`src/rtl/frame_sequencer_pkg.sv`:
```
// Shared types and constants for the frame sequencer.
// The STAGES bounds are the only pipeline depths the sequencer supports.
package frame_seq_pkg;

    localparam int STAGES_MIN = 2;
    localparam int STAGES_MAX = 8;

    typedef enum logic [2:0] {
        S_IDLE,
        S_ADVANCE,
        S_LAUNCH,
        S_WAIT,
        S_DONE
    } state_t;

endpackage

```
`src/rtl/frame_sequencer_if.sv`:
```
// Stage control bus between the sequencer and the pipeline stages.
// The sequencer drives starts and advance; the stages return done levels.
interface frame_sequencer_if #(
    parameter int STAGES = 3
);
    logic [STAGES-1:0] stage_start;
    logic [STAGES-1:0] stage_eoc;
    logic              advance;

    modport master (
        output stage_start,
        output advance,
        input  stage_eoc
    );

    modport slave (
        input  stage_start,
        input  advance,
        output stage_eoc
    );
endinterface

```
`src/rtl/frame_sequencer_irq.sv`:
```
// Frame-complete interrupt latch; only built with FRAME_SEQ_IRQ_EN.
module frame_seq_irq
    import frame_seq_pkg::*;
(
    input  logic clk,
    input  logic reset_n,
    input  logic set,
    input  logic ack,
    output logic irq
);

    // A new completion must not be lost to an ack landing in the same cycle.
    always_ff @(posedge clk or negedge reset_n) begin
        if (!reset_n) begin
            irq <= 1'b0;
        end else if (set) begin
            irq <= 1'b1;
        end else if (ack) begin
            irq <= 1'b0;
        end
    end

endmodule

```
`src/rtl/frame_sequencer.sv`:
```
// Frame sequencer: steps triangles through a STAGES-deep pipeline.
// Define FRAME_SEQ_IRQ_EN to build the frame-done interrupt latch.
module frame_sequencer
    import frame_seq_pkg::*;
#(
    parameter int MADDR_WIDTH   = 32,
    parameter int STAGES        = 3,
    parameter int VERTEX_STRIDE = 6,
    parameter int COLOR_STRIDE  = 2
) (
    input  logic                   clk,
    input  logic                   reset_n,
    input  logic                   frame_start,
    input  logic                   frame_abort,
    input  logic [31:0]            triangles_count,
    input  logic [MADDR_WIDTH-1:0] base_addr_vertex,
    input  logic [MADDR_WIDTH-1:0] base_addr_color,
    frame_sequencer_if.master      stg,
    output logic [MADDR_WIDTH-1:0] curr_addr_vertex,
    output logic [MADDR_WIDTH-1:0] curr_addr_color,
    output logic [31:0]            curr_triangle,
    output logic                   busy,
    output logic                   frame_done,
    output logic                   overrun,
    output logic                   irq,
    input  logic                   irq_ack
);

    localparam logic [MADDR_WIDTH-1:0] V_STRIDE = MADDR_WIDTH'(VERTEX_STRIDE);
    localparam logic [MADDR_WIDTH-1:0] C_STRIDE = MADDR_WIDTH'(COLOR_STRIDE);

    state_t                 state_q;
    state_t                 state_d;
    logic [STAGES-1:0]      valid_q;
    logic [STAGES-1:0]      valid_d;
    logic [31:0]            count_q;
    logic [MADDR_WIDTH-1:0] base_v_q;
    logic [MADDR_WIDTH-1:0] base_c_q;
    logic                   issue;
    logic                   eoc_ok;
    logic                   abort_hit;
    logic                   accept;

    assign issue     = curr_triangle < count_q;
    assign valid_d   = {valid_q[STAGES-2:0], issue};
    assign eoc_ok    = &(stg.stage_eoc | ~valid_q);
    assign abort_hit = frame_abort && (state_q != S_IDLE);
    assign accept    = frame_start && (state_q == S_IDLE);

    assign busy            = state_q != S_IDLE;
    assign frame_done      = state_q == S_DONE;
    assign stg.advance     = state_q == S_ADVANCE;
    assign stg.stage_start = (state_q == S_LAUNCH) ? valid_q : '0;

    always_comb begin
        state_d = state_q;
        unique case (state_q)
            S_IDLE:    if (frame_start) state_d = S_ADVANCE;
            S_ADVANCE: state_d = (valid_d == '0) ? S_DONE : S_LAUNCH;
            S_LAUNCH:  state_d = S_WAIT;
            S_WAIT:    if (eoc_ok) state_d = S_ADVANCE;
            S_DONE:    state_d = S_IDLE;
            default:   state_d = S_IDLE;
        endcase
        if (abort_hit) state_d = S_IDLE;
    end

    always_ff @(posedge clk or negedge reset_n) begin
        if (!reset_n) begin
            state_q <= S_IDLE;
        end else begin
            state_q <= state_d;
        end
    end

    always_ff @(posedge clk or negedge reset_n) begin
        if (!reset_n) begin
            valid_q          <= '0;
            count_q          <= '0;
            base_v_q         <= '0;
            base_c_q         <= '0;
            curr_triangle    <= '0;
            curr_addr_vertex <= '0;
            curr_addr_color  <= '0;
        end else if (abort_hit) begin
            valid_q <= '0;
        end else if (accept) begin
            valid_q       <= '0;
            count_q       <= triangles_count;
            base_v_q      <= base_addr_vertex;
            base_c_q      <= base_addr_color;
            curr_triangle <= '0;
        end else if (state_q == S_ADVANCE) begin
            valid_q <= valid_d;
            if (issue) begin
                curr_triangle <= curr_triangle + 32'd1;
                // First triangle loads the base; later ones step by stride.
                if (curr_triangle == '0) begin
                    curr_addr_vertex <= base_v_q;
                    curr_addr_color  <= base_c_q;
                end else begin
                    curr_addr_vertex <= curr_addr_vertex + V_STRIDE;
                    curr_addr_color  <= curr_addr_color + C_STRIDE;
                end
            end
        end
    end

    always_ff @(posedge clk or negedge reset_n) begin
        if (!reset_n) begin
            overrun <= 1'b0;
        end else if (accept) begin
            overrun <= 1'b0;
        end else if (frame_start) begin
            overrun <= 1'b1;
        end
    end

`ifdef FRAME_SEQ_IRQ_EN
    frame_seq_irq u_irq (
        .clk     (clk),
        .reset_n (reset_n),
        .set     (frame_done),
        .ack     (irq_ack),
        .irq     (irq)
    );
`else
    logic unused_irq_ack;
    assign unused_irq_ack = irq_ack;
    assign irq            = 1'b0;
`endif

endmodule
```
`src/flat_wrapper.sv`:
```
// flat-port wrapper written by rule: the top's interface ports become plain ports
module frame_sequencer_flat import frame_seq_pkg::*;
#(
    parameter int MADDR_WIDTH   = 32,
    parameter int STAGES        = 3,
    parameter int VERTEX_STRIDE = 6,
    parameter int COLOR_STRIDE  = 2
)
  (clk, reset_n, frame_start, frame_abort, triangles_count, base_addr_vertex, base_addr_color, curr_addr_vertex, curr_addr_color, curr_triangle, busy, frame_done, overrun, irq, irq_ack, stg_stage_start, stg_advance, stg_stage_eoc);
  frame_sequencer_if #(.STAGES(STAGES)) stg_i ();
  input  logic clk;
  input  logic reset_n;
  input  logic frame_start;
  input  logic frame_abort;
  input  logic [31:0] triangles_count;
  input  logic [MADDR_WIDTH-1:0] base_addr_vertex;
  input  logic [MADDR_WIDTH-1:0] base_addr_color;
  output logic [MADDR_WIDTH-1:0] curr_addr_vertex;
  output logic [MADDR_WIDTH-1:0] curr_addr_color;
  output logic [31:0] curr_triangle;
  output logic busy;
  output logic frame_done;
  output logic overrun;
  output logic irq;
  input  logic irq_ack;
  output wire logic [$bits(stg_i.stage_start)-1:0] stg_stage_start;
  output wire logic [$bits(stg_i.advance)-1:0] stg_advance;
  input wire logic [$bits(stg_i.stage_eoc)-1:0] stg_stage_eoc;
  assign stg_stage_start = stg_i.stage_start;
  assign stg_advance = stg_i.advance;
  assign stg_i.stage_eoc = stg_stage_eoc;
  frame_sequencer #(.MADDR_WIDTH(MADDR_WIDTH), .STAGES(STAGES), .VERTEX_STRIDE(VERTEX_STRIDE), .COLOR_STRIDE(COLOR_STRIDE)) u_core (.clk(clk), .reset_n(reset_n), .frame_start(frame_start), .frame_abort(frame_abort), .triangles_count(triangles_count), .base_addr_vertex(base_addr_vertex), .base_addr_color(base_addr_color), .stg(stg_i), .curr_addr_vertex(curr_addr_vertex), .curr_addr_color(curr_addr_color), .curr_triangle(curr_triangle), .busy(busy), .frame_done(frame_done), .overrun(overrun), .irq(irq), .irq_ack(irq_ack));
endmodule
```
`config.mk`:
```
export PLATFORM = ihp-sg13g2
export DESIGN_NAME = frame_sequencer_flat
export DESIGN_NICKNAME = d
export VERILOG_FILES = /design/src/rtl/frame_sequencer_pkg.sv /design/src/rtl/frame_sequencer_if.sv /design/src/rtl/frame_sequencer_irq.sv /design/src/rtl/frame_sequencer.sv /design/src/flat_wrapper.sv
export SDC_FILE = /design/constraint.sdc
export NUM_CORES = 1
export LEC_CHECK = 0
export ABC_AREA = 0
export BUFFER_PORTS_ARGS = -buffer_cell sg13g2_buf_4
export CELL_PAD_IN_SITES_DETAIL_PLACEMENT = 0
export CELL_PAD_IN_SITES_GLOBAL_PLACEMENT = 1
export CORE_ASPECT_RATIO = 1.75
export CORE_MARGIN = 35
export CORE_UTILIZATION = 41
export CTS_CLUSTER_DIAMETER = 150
export DETAILED_ROUTE_END_ITERATION = 12
export PLACE_DENSITY = 0.81
export SLEW_MARGIN = 25
export SYNTH_ARGS = -nofsm -noshare
export SYNTH_HDL_FRONTEND = slang
export SYNTH_SLANG_ARGS = --single-unit
```
`constraint.sdc`:
```
create_clock -name clk -period 1.85 [get_ports clk]
set_input_delay 0.4625 -clock clk [delete_from_list [all_inputs] [get_ports clk]]
set_output_delay 0.4625 -clock clk [all_outputs]
set_load 0.01 [all_outputs]
```
---- After elaboration in Yosys (flattened, before gate mapping) ----
Index checks and enable logic that the tools add are counted.
word-level totals
  bits of input ports ..................... 104
  output and inout port bits .............. 104
  register bits after elaboration ......... 199
  word-level logic and storage cells ...... 54
cells by class
  add/subtract/negate cells ............... 3
  bitwise gates (word level) .............. 4
  $lt $le $gt $ge ......................... 1
  mux-type cells .......................... 16
  eq/ne operators ......................... 6
  reduce and logical (&&, ||, !) cells .... 15
operators with widths
  operator               number
  $mux 32                5
  $add 32x1->32 const B  1
  $add 32x2->32 const B  1
  $add 32x3->32 const B  1
  $logic_not 32->1       1
  $lt 32x32->1           1
  $mux 3                 8
  $pmux 3 s4             1
  $eq 3x2->1 const B     2
  $logic_not 3->1        2
  $reduce_and 3->1       2
  $reduce_bool 2->1      3
  $reduce_bool 3->1      2
  $reduce_and 2->1       2
  $reduce_and 4->1       1
  $eq 3x1->1 const B     1
  $eq 3x3->1 const B     1
  $ne 3x1->1 const B     1
  $ne 3x2->1 const B     1
  $not 3->3              1
  $or 3x3->3             1
  $logic_and 1x1->1      2
  $mux 1                 2
  $not 1->1              2

---- Logic depth before layout (Yosys ltp) ----
Gate-level depths: netlist (run 1).
  depth after elaboration ................. 6
  gate-level depth with buffers ........... 13
  depth with buffers taken out ............ 8

---- Worst setup path before layout (run 1) ----
OpenSTA, ideal clock, no wires.
  kind .................................... register to register
  from .................................... register u_core.curr_addr_color[1]
  to ...................................... register u_core.curr_addr_color[31]
  data required time ...................... 1.725 ns
  cell stages (with the launch flop) ...... 14
  period minus slack after synthesis ...... 1.787 ns
  data arrival time ....................... 1.662 ns
  setup slack ............................. 0.063 ns
  buffers on the path ..................... 5
  cell sequence ........................... dfrbpq_1 > buf_8 > nand4_1 > or4_1 > buf_4 > nor3_2 > buf_8 > and4_1 > buf_8 > and3_2 > buf_8 > nand4_1 > o21ai_1 > a21oi_1
between the ends
  word-level cells in the longest chain between the ends .. 2
ends and longest elaborated chain
  what                    line                    source
  from (decl)             frame_sequencer.sv:20   output logic [MADDR_WIDTH-1:0] curr_addr_color,
  from (signal assigned)  frame_sequencer.sv:100  curr_addr_color <= base_c_q;
  from (signal assigned)  frame_sequencer.sv:103  curr_addr_color <= curr_addr_color + C_STRIDE;
  $add 32x2->32           frame_sequencer.sv:103
  $mux 32                 frame_sequencer.sv:98   if (curr_triangle == '0) begin
Every way passes these cells.
A chain may end at the register's enable or synchronous reset.

---- Worst setup path in the final report (run 1) ----
  from .................................... register u_core.curr_triangle[24]
  to ...................................... register u_core.curr_triangle[21]
between the ends
  word-level cells in the longest chain between the ends .. 3
ends and longest elaborated chain
  what                         line                   source
  from (decl)                  frame_sequencer.sv:21  output logic [31:0] curr_triangle,
  from (signal assigned)       frame_sequencer.sv:96  curr_triangle <= curr_triangle + 32'd1;
  $lt 32x32->1                 frame_sequencer.sv:44  assign issue = curr_triangle < count_q;
  $reduce_bool 2->1 (no line)  --
  $reduce_and 3->1 (no line)   --
Every way passes these cells.

==> results of run 1 <==
final cells by class:
cell class	instances	area (um2)	share of cell area [%]
repair buffers	425	5300	20.6
multi-input cells	742	8110	31.5
flip-flops and latches	199	9750	37.9
tie cells	1	7.26	0.0282
inverters	59	321	1.25
clock buffers	49	2220	8.63
clock inverters	7	38.1	0.148
power by group:
group | internal, mW | total (mW) | switching, mW
Combinational | 3.13 | 5.91 | 2.78
Sequential | 8.22 | 9.12 | 0.905
Clock | 3.85 | 5.41 | 1.56
worst max-delay path, cell delays in order (launching register included):
cell and delay [ns]:
dfrbpq_2 0.20, xor2_1 0.11, or4_1 0.25, nor4_2 0.18
nand3_1 0.11, buf_4 0.11, a221oi_1 0.16, or3_1 0.19
buf_8 0.11, buf_2 0.09, o21ai_1 0.07, a21oi_1 0.09
routing by layer:
layer | vias up | part of all wire (%) | routed length [um]
Metal5 | - | 0.0021 | 1
Metal4 | 2 | 3.5 | 1670
Metal3 | 255 | 45 | 21700
Metal2 | 4325 | 52 | 25000
Metal1 | 4801 | - | -
placed cells by master (no fill, tap or decap), drive strengths merged:
master,n
buf,474
dfrbpq,199
o21ai,140
mux2,99
a21oi,91
inv,66
nand2,62
nand3,45
and2,34
nor2,33
nand4,32
nand2b,30
a22oi,29
nor2b,29
a21o,26
nor3,19
nor4,17
or3,10
a221oi,9
xnor2,8
and3,8
nand3b,6
and4,5
xor2,4
or2,4
or4,2
tielo,1
synth_stat cells:
cell      instances
and2_2            1
or2_1             4
nand2b_1         30
or4_1             2
xor2_1            4
or3_1            10
and3_1            7
nand2_1          61
inv_1            59
xnor2_1           8
a21oi_1          91
a221oi_1          9
and3_2            1
a22oi_1          29
buf_8             7
nor2_1           32
mux2_1           99
and2_1           33
nand2_2           1
dfrbpq_1        199
a21o_1           26
buf_4             5
tielo             1
nor2b_1          28
buf_1            50
nor2_2            1
nand3_1          45
o21ai_1         140
and4_1            5
nor2b_2           1
nand4_1          32
nor3_2            3
nor4_1           17
nand3b_1          6
nor3_1           16
buf_2            30
flip-flops by register name, summed over array words and instances, names as in the netlist:
name,flops
u_core.base_c_q,32
u_core.base_v_q,32
u_core.count_q,32
u_core.curr_addr_color,32
u_core.curr_addr_vertex,32
u_core.curr_triangle,32
u_core.state_q,3
u_core.valid_q,3
u_core.overrun,1
worst max path at each step:
| stage | slack (ns) | start | endpoint | cells after the start |
|---|---|---|---|---|
| 2_1_floorplan | 0.06 | u_core.curr_addr_color[1] | u_core.curr_addr_color[31] | 13 |
| 3_3_place_gp | -0.04 | u_core.curr_triangle[26] | u_core.curr_triangle[22] | 10 |
| 3_5_place_dp | -0.05 | u_core.curr_triangle[26] | u_core.curr_addr_color[11] | 12 |
| 4_1_cts | 0.003 | u_core.curr_triangle[24] | u_core.curr_triangle[14] | 12 |
| 5_1_grt | -0.08 | u_core.curr_triangle[24] | u_core.curr_addr_color[8] | 11 |
| 6_report | 0.05 | u_core.curr_triangle[24] | u_core.curr_triangle[21] | 11 |
timing repair:
action                                 CTS  global route
gates resized for setup                  1            56
pin swaps                                1            30
endpoints found under the hold margin    0             0
setup endpoints to repair               66            82
setup buffers                            0             7
gates cloned                             0             0
cells by family (layout without fill, tap and decap cells):
group | after synthesis | after routing | share of synthesized area (%)
buf+inv | 151 | 540 | 6.31
mux | 99 | 99 | 9.50
flops | 199 | 199 | 51.5
simple gates | 336 | 336 | 16.5
other cells | 1 | 1 | 0.0384
compound gates | 295 | 295 | 15.2
xor+xnor | 12 | 12 | 0.921
==> metrics.md, run 1 <==
| Metric | Value |
|---|---|
| Status | complete, but fails checks |
| Failing checks | max-fanout violations |
| Nets | 1581 |
| Maxcap violations | 0 |
| Fin. max-slew vios | 0 |
| Min-Delay Path Depth | 2 |
| Die Width | 232 um |
| Via count | 9383 |
| Metal2 GRT Util | 18.6% |
| Min cycle time layout | 1.80 ns |
| Initial Utilization | 41.7% |
| Diode count | 0 |
| Critical path startpoint category | register |
| Setup TNS | 0 ns |
| Rows | 74 |
| Crit Reg-Reg Endpoint | u_core.curr_triangle[21] |
| Die area | 82300 um2 |
| Gp weighted congestion | approximately 0.53 |
| Post-DP HPWL | 38.6 mm |
| Core Region | 45400 um2 |
| Worst ir drop on vdd | between 10 and 15 mV |
| Fin. Hold Viols | 0 |
| Worst Setup Slack, final | about 0.048 ns |
| Worst reg2reg path depth | 11 |
| Synth-to-Final Area Change | 36.1% |
| Sequential share of the synthesized area | 51.5% |
| Placed Area | 23000 um2 |
| Overall Global Routing Usage | 7.62% |
| Final core occ | a little under three fifths |
| Share of layout cells above drive strength 1 | 24.6% |
| # H-tree levels | 5 |
| Vias per inst | 6.33 |
| Number of fillers in the final layout | 2397 |
| Grt total ovfl | 0 |
| WP data arrival | 1.96 ns |
| Worst EP required | 2.01 ns |
| Largest net degree at the start of global routing | 17 |
| Post-synthesis net count | 1197 |
| Synth top area cells | dfrbpq_1 52%, mux2_1 9.5%, o21ai_1 6.7%, a21oi_1 4.4%, nand2_1 2.3% |
| Pins over their fanout limit | 1 |
| Port bufs | around 200 |
| Worst-margin pin slew | between 0.4 and 0.5 ns |
| Yosys top cell by area | dfrbpq_1 |
| Final setup fails | 0 |
| DRC violations left | 0 |
| Worst hold path startpoint | u_core.curr_addr_color[12] |
| Gate Count Post-Synth | 1093 |
| Top Ports | around 210 |
| Grt Metal4 use | 0.205% |
| Hold Slack | ~0.3 ns |
| Pre-Repair DR Iteration Count | 4 |
| First-pass GRT wire length | 71.1 mm |
| Clock skew | 0.00942 ns |
| CTS root buffer | buf_16 |
| Clock sinks | between 150 and 200 |
| Synth Cell Area | 18900 um2 |
| RSZ-0062 raised after global routing | yes |
| Fmax | approximately 0.55 GHz |
| Antenna violations before repair | 0 |
| Slew margin rel. | 82.5% |
| Final period util | 97.4% |
| Critical path fanouts, max | 8 |
| R2R Path Start | u_core.curr_triangle[24] |
| DIE HEIGHT | 354 um |
| Drt total wl | 48.4 mm |
| Top-area cell type share of the netlist area | between 50% and 60% |
| Clock-pin slew on the worst setup and hold paths | 0.02 ns |
| Grt Metal3 use | 12.3% |
| R2R setup slack | 0.05 ns |
| CP Class | reg -> reg |
| CTS Hold Bufs | 0 |
| Pwr Total | 20.4 mW |
| Lkg Pwr | around 1400 nW |
| DP Worst Slack | -0.0490 ns |
| Worst min path class | reg -> reg |
| DP Cell Count | 1419 |
| Worst skew pair latency | about 0.30 ns |
| Clk buf depth | 3 |
| Vias in the first global route | approximately 9400 |
| Fin area | ~26000 um2 |
| Detailed Route Iter0 Violations | roughly 430 |
| WL per Instance | 32.7 um |
| Tapcells | 0 |
| Final ANT Viol Nets | 0 |
| Pwr dens | ~790 nW/um2 |
| Register bit total from synthesis | about 200 |
| CTS tree | built |
| WHS Endpoint | u_core.curr_addr_color[12] |
| Gr busiest metal | Metal2 |
| CTS Buf Count | 49 |
| Non-Filler Instances | between 1000 and 1500 |
| Worst setup EP type | register |
| Syn_area_per_cell | 17.3 um2 |
| Cell variety after synth | 36 |
| Ys Warns | 1 |
Power figures use the tool's default switching activity.
==> run 2: changes to the inputs <==
Settings changed: CORE_UTILIZATION 41 to 46, PLACE_DENSITY 0.81 to 0.95.
Clock period 1.85 ns to 2.1 ns, I/O delays scaled along.
==> metrics.md, run 2 (synthesized netlist as in run 1, its figures left out) <==
| Metric | Value |
|---|---|
| CTS root buffer | buf_8 |
| Antenna violations before repair | 0 |
| Commonest cells after routing, fill and taps aside | 216 x buf_4, 198 x dfrbpq_1, 140 x o21ai_1 |
| Final ANT Viol Nets | 0 |
| Gp weighted congestion | 0.534 |
| Final period util | between 90% and 100% |
| Status | complete, but fails checks |
| Die Width | ~220 um |
| Worst-margin pin slew | 0.408 ns |
| Vias per inst | 6.53 |
| Worst setup EP type | register |
| Min cycle time layout | around 2.0 ns |
| Critical Path Start | u_core.curr_triangle[29] |
| R2R setup slack | 0.12 ns |
| CTS tree | built |
| Critical path fanouts, max | 8 |
| Pwr dens | 670 nW/um2 |
| Fin. Hold Viols | 0 |
| Largest net degree at the start of global routing | 17 |
| CP Class | reg -> reg |
| Family with the most delay on the worst path | buffers and inverters |
| # H-tree levels | 5 |
| Pre-Repair DR Iteration Count | 4 |
| Clock skew | approximately 0.012 ns |
| WP data arrival | around 2.2 ns |
| First-pass GRT wire length | 68.5 mm |
| Pins over their fanout limit | 1 |
| Min-Delay Path Depth | 2 |
| DIE HEIGHT | 338 um |
| Max stage delay on crit path | between 0.2 and 0.25 ns |
| Failing checks | max-fanout violations |
| Slowest-stage cell, CP | dfrbpq_1 |
| Final setup fails | 0 |
| Clock-pin slew on the worst setup and hold paths | 0.03 ns |
| Hold Slack | between 0.2 and 0.3 ns |
| Clk buf depth | 3 |
| Non-Filler Instances | about 1400 |
| Lkg Pwr | approximately 1200 nW |
| DP Cell Count | 1373 |
| Tapcells | 0 |
| Detailed Route Iter0 Violations | between 600 and 700 |
| Worst reg2reg path depth | 14 |
| Overall Global Routing Usage | 8.03% |
| WL per Instance | 32.5 um |
| Die area | 75500 um2 |
| Worst ir drop on vdd | 22.7 mV |
| CTS Buf Count | 49 |
| Nets | 1530 |
| Fmax | 0.504 GHz |
| Number of fillers in the final layout | 2040 |
| Clock sinks | between 150 and 200 |
| Slew margin rel. | 83.7% |
| Worst hold path startpoint | u_core.curr_addr_vertex[31] |
| Core Region | approximately 40000 um2 |
| CP most frequent cell | buf_2 |
| Worst setup path endpoint | u_core.curr_addr_vertex[11] |
| Worst min path class | reg -> reg |
| Critical Path, Cell by Cell | nand2b_1 -> nand4_1 -> nor4_1 -> buf_2 -> nand3_1 -> a221oi_1 -> buf_2 -> nor3_2 -> buf_8 -> buf_8 -> buf_2 -> buf_2 -> a21oi_1 -> a21oi_1 |
| R2R Path Start | u_core.curr_triangle[29] |
| Worst skew pair latency | 0.38 ns |
| Setup TNS | 0 ns |
| Maxcap violations | 0 |
| Top Ports | 208 |
| Fin. max-slew vios | 0 |
| Rows | 70 |
| CTS Hold Bufs | 0 |
| Port bufs | roughly 210 |
| Critical path startpoint category | register |
| Crit Reg-Reg Endpoint | u_core.curr_addr_vertex[11] |
| Diode count | 0 |
| Commonest non-fill, non-tap cell in the layout | buf_4 |
| Synth-to-Final Area Change | 27.7% |
| Vias in the first global route | 9007 |
| Share of layout cells above drive strength 1 | 21.6% |
| Worst EP required | 2.36 ns |
| Via count | between 9000 and 10000 |
| Buf+Inv Stages, Crit Path | 6 |
| WP depth | 14 |
| Initial Utilization | 46.7% |
| Grt total ovfl | 0 |
| Drt total wl | 46.6 mm |
| DRC violations left | 0 |
| Post-DP HPWL | 37.8 mm |
## run 2: changes by cell type in the layout (fill, tap and decap cells not counted), moves of 4 or more
cell     change
nor4_1       +5
buf_16      -35
a21oi_1     +13
a21oi_2     -13
buf_8       +19
buf_4        -4
nor4_2       -5
buf_2       -14
buf_1       -17
## run 2: worst min path at each step
stage / end
floorplan: u_core.curr_addr_color[25]
global placement: u_core.curr_addr_vertex[14]
detailed placement: u_core.curr_addr_vertex[14]
CTS: u_core.count_q[23]
global route: u_core.count_q[23]
finish: u_core.curr_addr_vertex[31]
## run 2: per-layer routing
layer   vias to the layer above  GRT usage (%)  wire length [um]
Metal1                     4680              -                 -
Metal5                        -              0                 0
Metal4                        0          0.323              2390
Metal3                      345           11.1             18400
Metal2                     4319           22.0             25800
## run 2: through the flow
step	setup slack, ns	area [um2]	power, mW	utilization, %
after floorplan	0.313	18900	10.6	-
after global placement	0.215	22600	12.7	55.7
after detailed placement	-0.0180	22600	12.8	55.7
after CTS	0.0421	24100	16.3	59.6
after global routing	-0.0266	24200	17.0	59.6
final	0.118	24200	16.2	59.6
## run 2: final cells by class
cell class	instances	area (um2)	area share (%)
clock buffer	49	1500	6.23
clock inverter	7	38.1	0.158
sequential	199	9750	40.4
inverter	59	321	1.33
multi-input combinational	742	7970	33.0
timing repair buffer	374	4570	18.9
tie	1	7.26	0.0300
## run 2: what timing repair did
item / 4_1_cts / 5_1_grt
gates cloned: 0 / 0
gates resized for setup: 1 / 4
setup buffers: 0 / 2
pin swaps: 0 / 3
setup endpoints to repair: 5 / 18
## run 2: worst reg2reg max path: cells and delay by family, from the launching register on
kind / cells / stage delay [ns]
and+or+nand+nor: 5 / 0.59
AOI/OAI and AO/OA: 3 / 0.32
buffers and inverters: 6 / 0.71
DFF: 1 / 0.24
## run 2: power by group
part	total, mW	switching (mW)	internal (mW)
Sequential	8.06	0.833	7.23
Combinational	4.70	2.27	2.43
Clock	3.43	1.16	2.27
Total	16.2	4.25	11.9
==> run 3: changes to the inputs <==
Settings changed: RECOVER_POWER set to 25, SYNTH_HIERARCHICAL set to 1.
==> metrics.md, run 3 <==
| Metric | Value |
|---|---|
| Number of fillers in the final layout | 2052 |
| Synth-to-Final Area Change | 28.8% |
| Clock-pin slew on the worst setup and hold paths | around 0.030 ns |
| Fin. max-slew vios | 0 |
| Critical path startpoint category | register |
| DP Cell Count | 1376 |
| Cell variety after synth | 33 |
| WL per Instance | 31.2 um |
| Overall Global Routing Usage | 7.86% |
| R2R setup slack | 0.14 ns |
| CTS Hold Bufs | 0 |
| Clock sinks | approximately 200 |
| Drt total wl | 44.8 mm |
| Syn_area_per_cell | 17.4 um2 |
| Fin. Hold Viols | 0 |
| Power share of the sequential group | about half |
| Status | complete, but fails checks |
| Initial Utilization | between 40% and 50% |
| Synth Flop Type | dfrbpq_1 |
| Register bit total from synthesis | 199 |
| Worst-margin pin slew | 0.320 ns |
| Top sig layer | Metal5 |
| Post-DP HPWL | 36.5 mm |
| Most numerous cell in the Yosys netlist | dfrbpq_1 |
| Sw Ratio | 26.4% |
| Max stage delay on crit path | 0.22 ns |
| Slowest-stage cell, CP | o21ai_1 |
| Nets | ~1500 |
| DRT Metal2 WL | 24.5 mm |
| CTS Buf Count | 49 |
| # H-tree levels | 5 |
| Worst reg2reg path depth | 13 |
| Top Ports | 208 |
| Die area | 74800 um2 |
| Core Region | 39700 um2 |
| Metal4 WL | 1.52 mm |
| Slew margin rel. | between 80% and 90% |
| Tapcells | 0 |
| Final ANT Viol Nets | 0 |
| Pwr dens | 672 nW/um2 |
| Pre-Repair DR Iteration Count | 6 |
| Metal3 wire len | approximately 19 mm |
| Synth top area cells | dfrbpq_1 52%, mux2_1 10%, o21ai_1 6.3%, a21oi_1 3.1%, buf_1 2.6% |
| Lkg Pwr | 1160 nW |
| Post-synthesis net count | ~1200 |
| Ys Warns | 4 |
| Worst skew pair latency | between 0.3 and 0.4 ns |
| Top-area cell type share of the netlist area | between 50% and 60% |
| Diode count | 0 |
| Pwr Total | 16.2 mW |
| Clk buf depth | 3 |
| FF/Latch Area | between 9000 and 10000 um2 |
| Antenna violations before repair | 0 |
| Internal power | 11.9 mW |
| Largest net degree at the start of global routing | 17 |
| First-pass GRT wire length | 65.8 mm |
| Min cycle time layout | 1.96 ns |
| Net Sw Power | 4.26 mW |
| Port bufs | 205 |
| Critical path fanouts, max | 6 |
| Clock Power Share | 21.2% |
| Vias per inst | 6.38 |
| Gate Count Post-Synth | 1075 |
| Vias in the first global route | between 8000 and 9000 |
| Synth top cells by count | 199 x dfrbpq_1, 130 x o21ai_1, 107 x mux2_1, 67 x buf_1, 66 x nand2_1 |
| Critical Path, Cell by Cell | buf_1 -> nand2b_1 -> o21ai_1 -> and2_1 -> nor4_1 -> o21ai_1 -> a21oi_2 -> nand2b_1 -> buf_4 -> buf_4 -> buf_1 -> nor4_1 -> mux2_1 |
| Footprint of the multi-input gates | 7880 um2 |
| Commonest cells after routing, fill and taps aside | 209 x buf_4, 199 x dfrbpq_1, 159 x buf_1 |
| Grt total ovfl | 0 |
| Detailed Route Iter0 Violations | roughly 530 |
| Share of layout cells above drive strength 1 | 20.4% |
| Fmax | about 0.51 GHz |
| Commonest non-fill, non-tap cell in the layout | buf_4 |
| Synth Cell Area | ~19000 um2 |
| WP data arrival | 2.21 ns |
| CTS tree | built |
| Sequential share of the synthesized area | around 52% |
| Worst setup EP type | register |
| CP Class | reg -> reg |
| Final period util | 93.3% |
| Worst ir drop on vdd | roughly 11 mV |
| Critical Path Start | u_core/curr_triangle[0] |
| Pins over their fanout limit | 1 |
| DRC violations left | 0 |
| CTS root buffer | buf_8 |
| Worst EP required | 2.36 ns |
| Yosys top cell by area | dfrbpq_1 |
| Rows | 69 |
| Worst setup path endpoint | u_core/curr_triangle[20] |
| Final setup fails | 0 |
| Via count | ~9200 |
| Die Width | 222 um |
| Gp weighted congestion | between 0.5 and 0.6 |
| Hold Slack | 0.300 ns |
| Logic pwr share | 29.1% |
| Setup TNS | 0 ns |
| Maxcap violations | 0 |
| DIE HEIGHT | 336 um |
| Worst min path class | in -> reg |
| Failing checks | max-fanout violations |
| Non-Filler Instances | 1437 |
| R2R Path Start | u_core/curr_triangle[0] |
| Clock skew | 0.0108 ns |
| Crit Reg-Reg Endpoint | u_core/curr_triangle[20] |
[run 3: cell count changes in the layout (fill, tap and decap cells not counted), moves of 10 or more]
cell | before | now
o21ai_1 | 140 | 130
nor2_1 | 32 | 53
buf_1 | 124 | 159
a22oi_1 | 29 | 42
a21oi_1 | 91 | 62
nor2b_1 | 28 | 8
[run 3: kinds of logic after synthesis]
family          Yosys count  synth area share (%)
compound gates          259                  13.5
xor+xnor                 17                  1.32
buf+inv                 150                  5.64
flops                   199                  52.3
mux                     107                  10.4
other cells               1                0.0389
simple gates            342                  16.8
[run 3: metrics by stage]
step | worst slack (ns) | cell area (um2) | utilization (%)
after floorplan | 0.322 | 18700 | -
after global placement | 0.0532 | 22400 | 56.4
after detailed placement | -0.0713 | 22400 | 56.4
after CTS | 0.0476 | 24000 | 60.4
after global routing | -0.0187 | 24000 | 60.5
final | 0.142 | 24000 | 60.5
[run 3: per-layer routing]
layer	track usage (%)	up-vias
Metal1	-	4651
Metal2	20.8	4288
Metal3	11.4	229
Metal4	0.173	2
Metal5	0	-
[run 3: power groups by stage]
| stage | Sequential (mW) | Combinational [mW] | Clock [mW] |
|---|---|---|---|
| after detailed placement | 8.09 | 4.69 | 0 |
| final | 8.04 | 4.70 | 3.42 |
| after CTS | 8.05 | 4.73 | 3.46 |
| after floorplan | 7.91 | 2.77 | 0 |
| after global placement | 8.05 | 4.58 | 0 |
| after global routing | 8.18 | 5.16 | 3.62 |
[run 3: layout make-up]
cell class,count,share of cell area (%)
Inverter,63,1.43
Multi-Input combinational cell,725,32.8
Tie cell,1,0.0302
Sequential cell,199,40.6
Clock buffer,49,6.26
Clock inverter,7,0.159
Timing Repair Buffer,393,18.7
[run 3: worst min-delay path by stage]
stage | slack (ns) | startpoint | endpoint | cells after the start
after global placement | 0.29 | u_core/curr_addr_color[31] | u_core/curr_addr_color[31] | 2
after CTS | 0.26 | triangles_count[29] | u_core/count_q[29] | 3
after detailed placement | 0.30 | u_core/curr_addr_color[31] | u_core/curr_addr_color[31] | 2
final | 0.30 | triangles_count[29] | u_core/count_q[29] | 3
after floorplan | 0.28 | u_core/valid_q[2] | u_core/valid_q[2] | 2
after global routing | 0.27 | triangles_count[29] | u_core/count_q[29] | 3
[run 3: worst max-delay path, delay by kind of cell (launching register included)]
family | cells | cell delay (ns)
and+or+nand+nor | 5 | 0.58
DFF | 1 | 0.17
buffers and inverters | 4 | 0.39
AOI/OAI and AO/OA | 3 | 0.48
muxes | 1 | 0.21
[run 3: repair_timing]
action | CTS | global route
pin swaps | 0 | 3
resized for setup | 1 | 8
hold endpoints to repair | 0 | 0
setup buffers | 2 | 3
setup endpoints to repair | 7 | 59
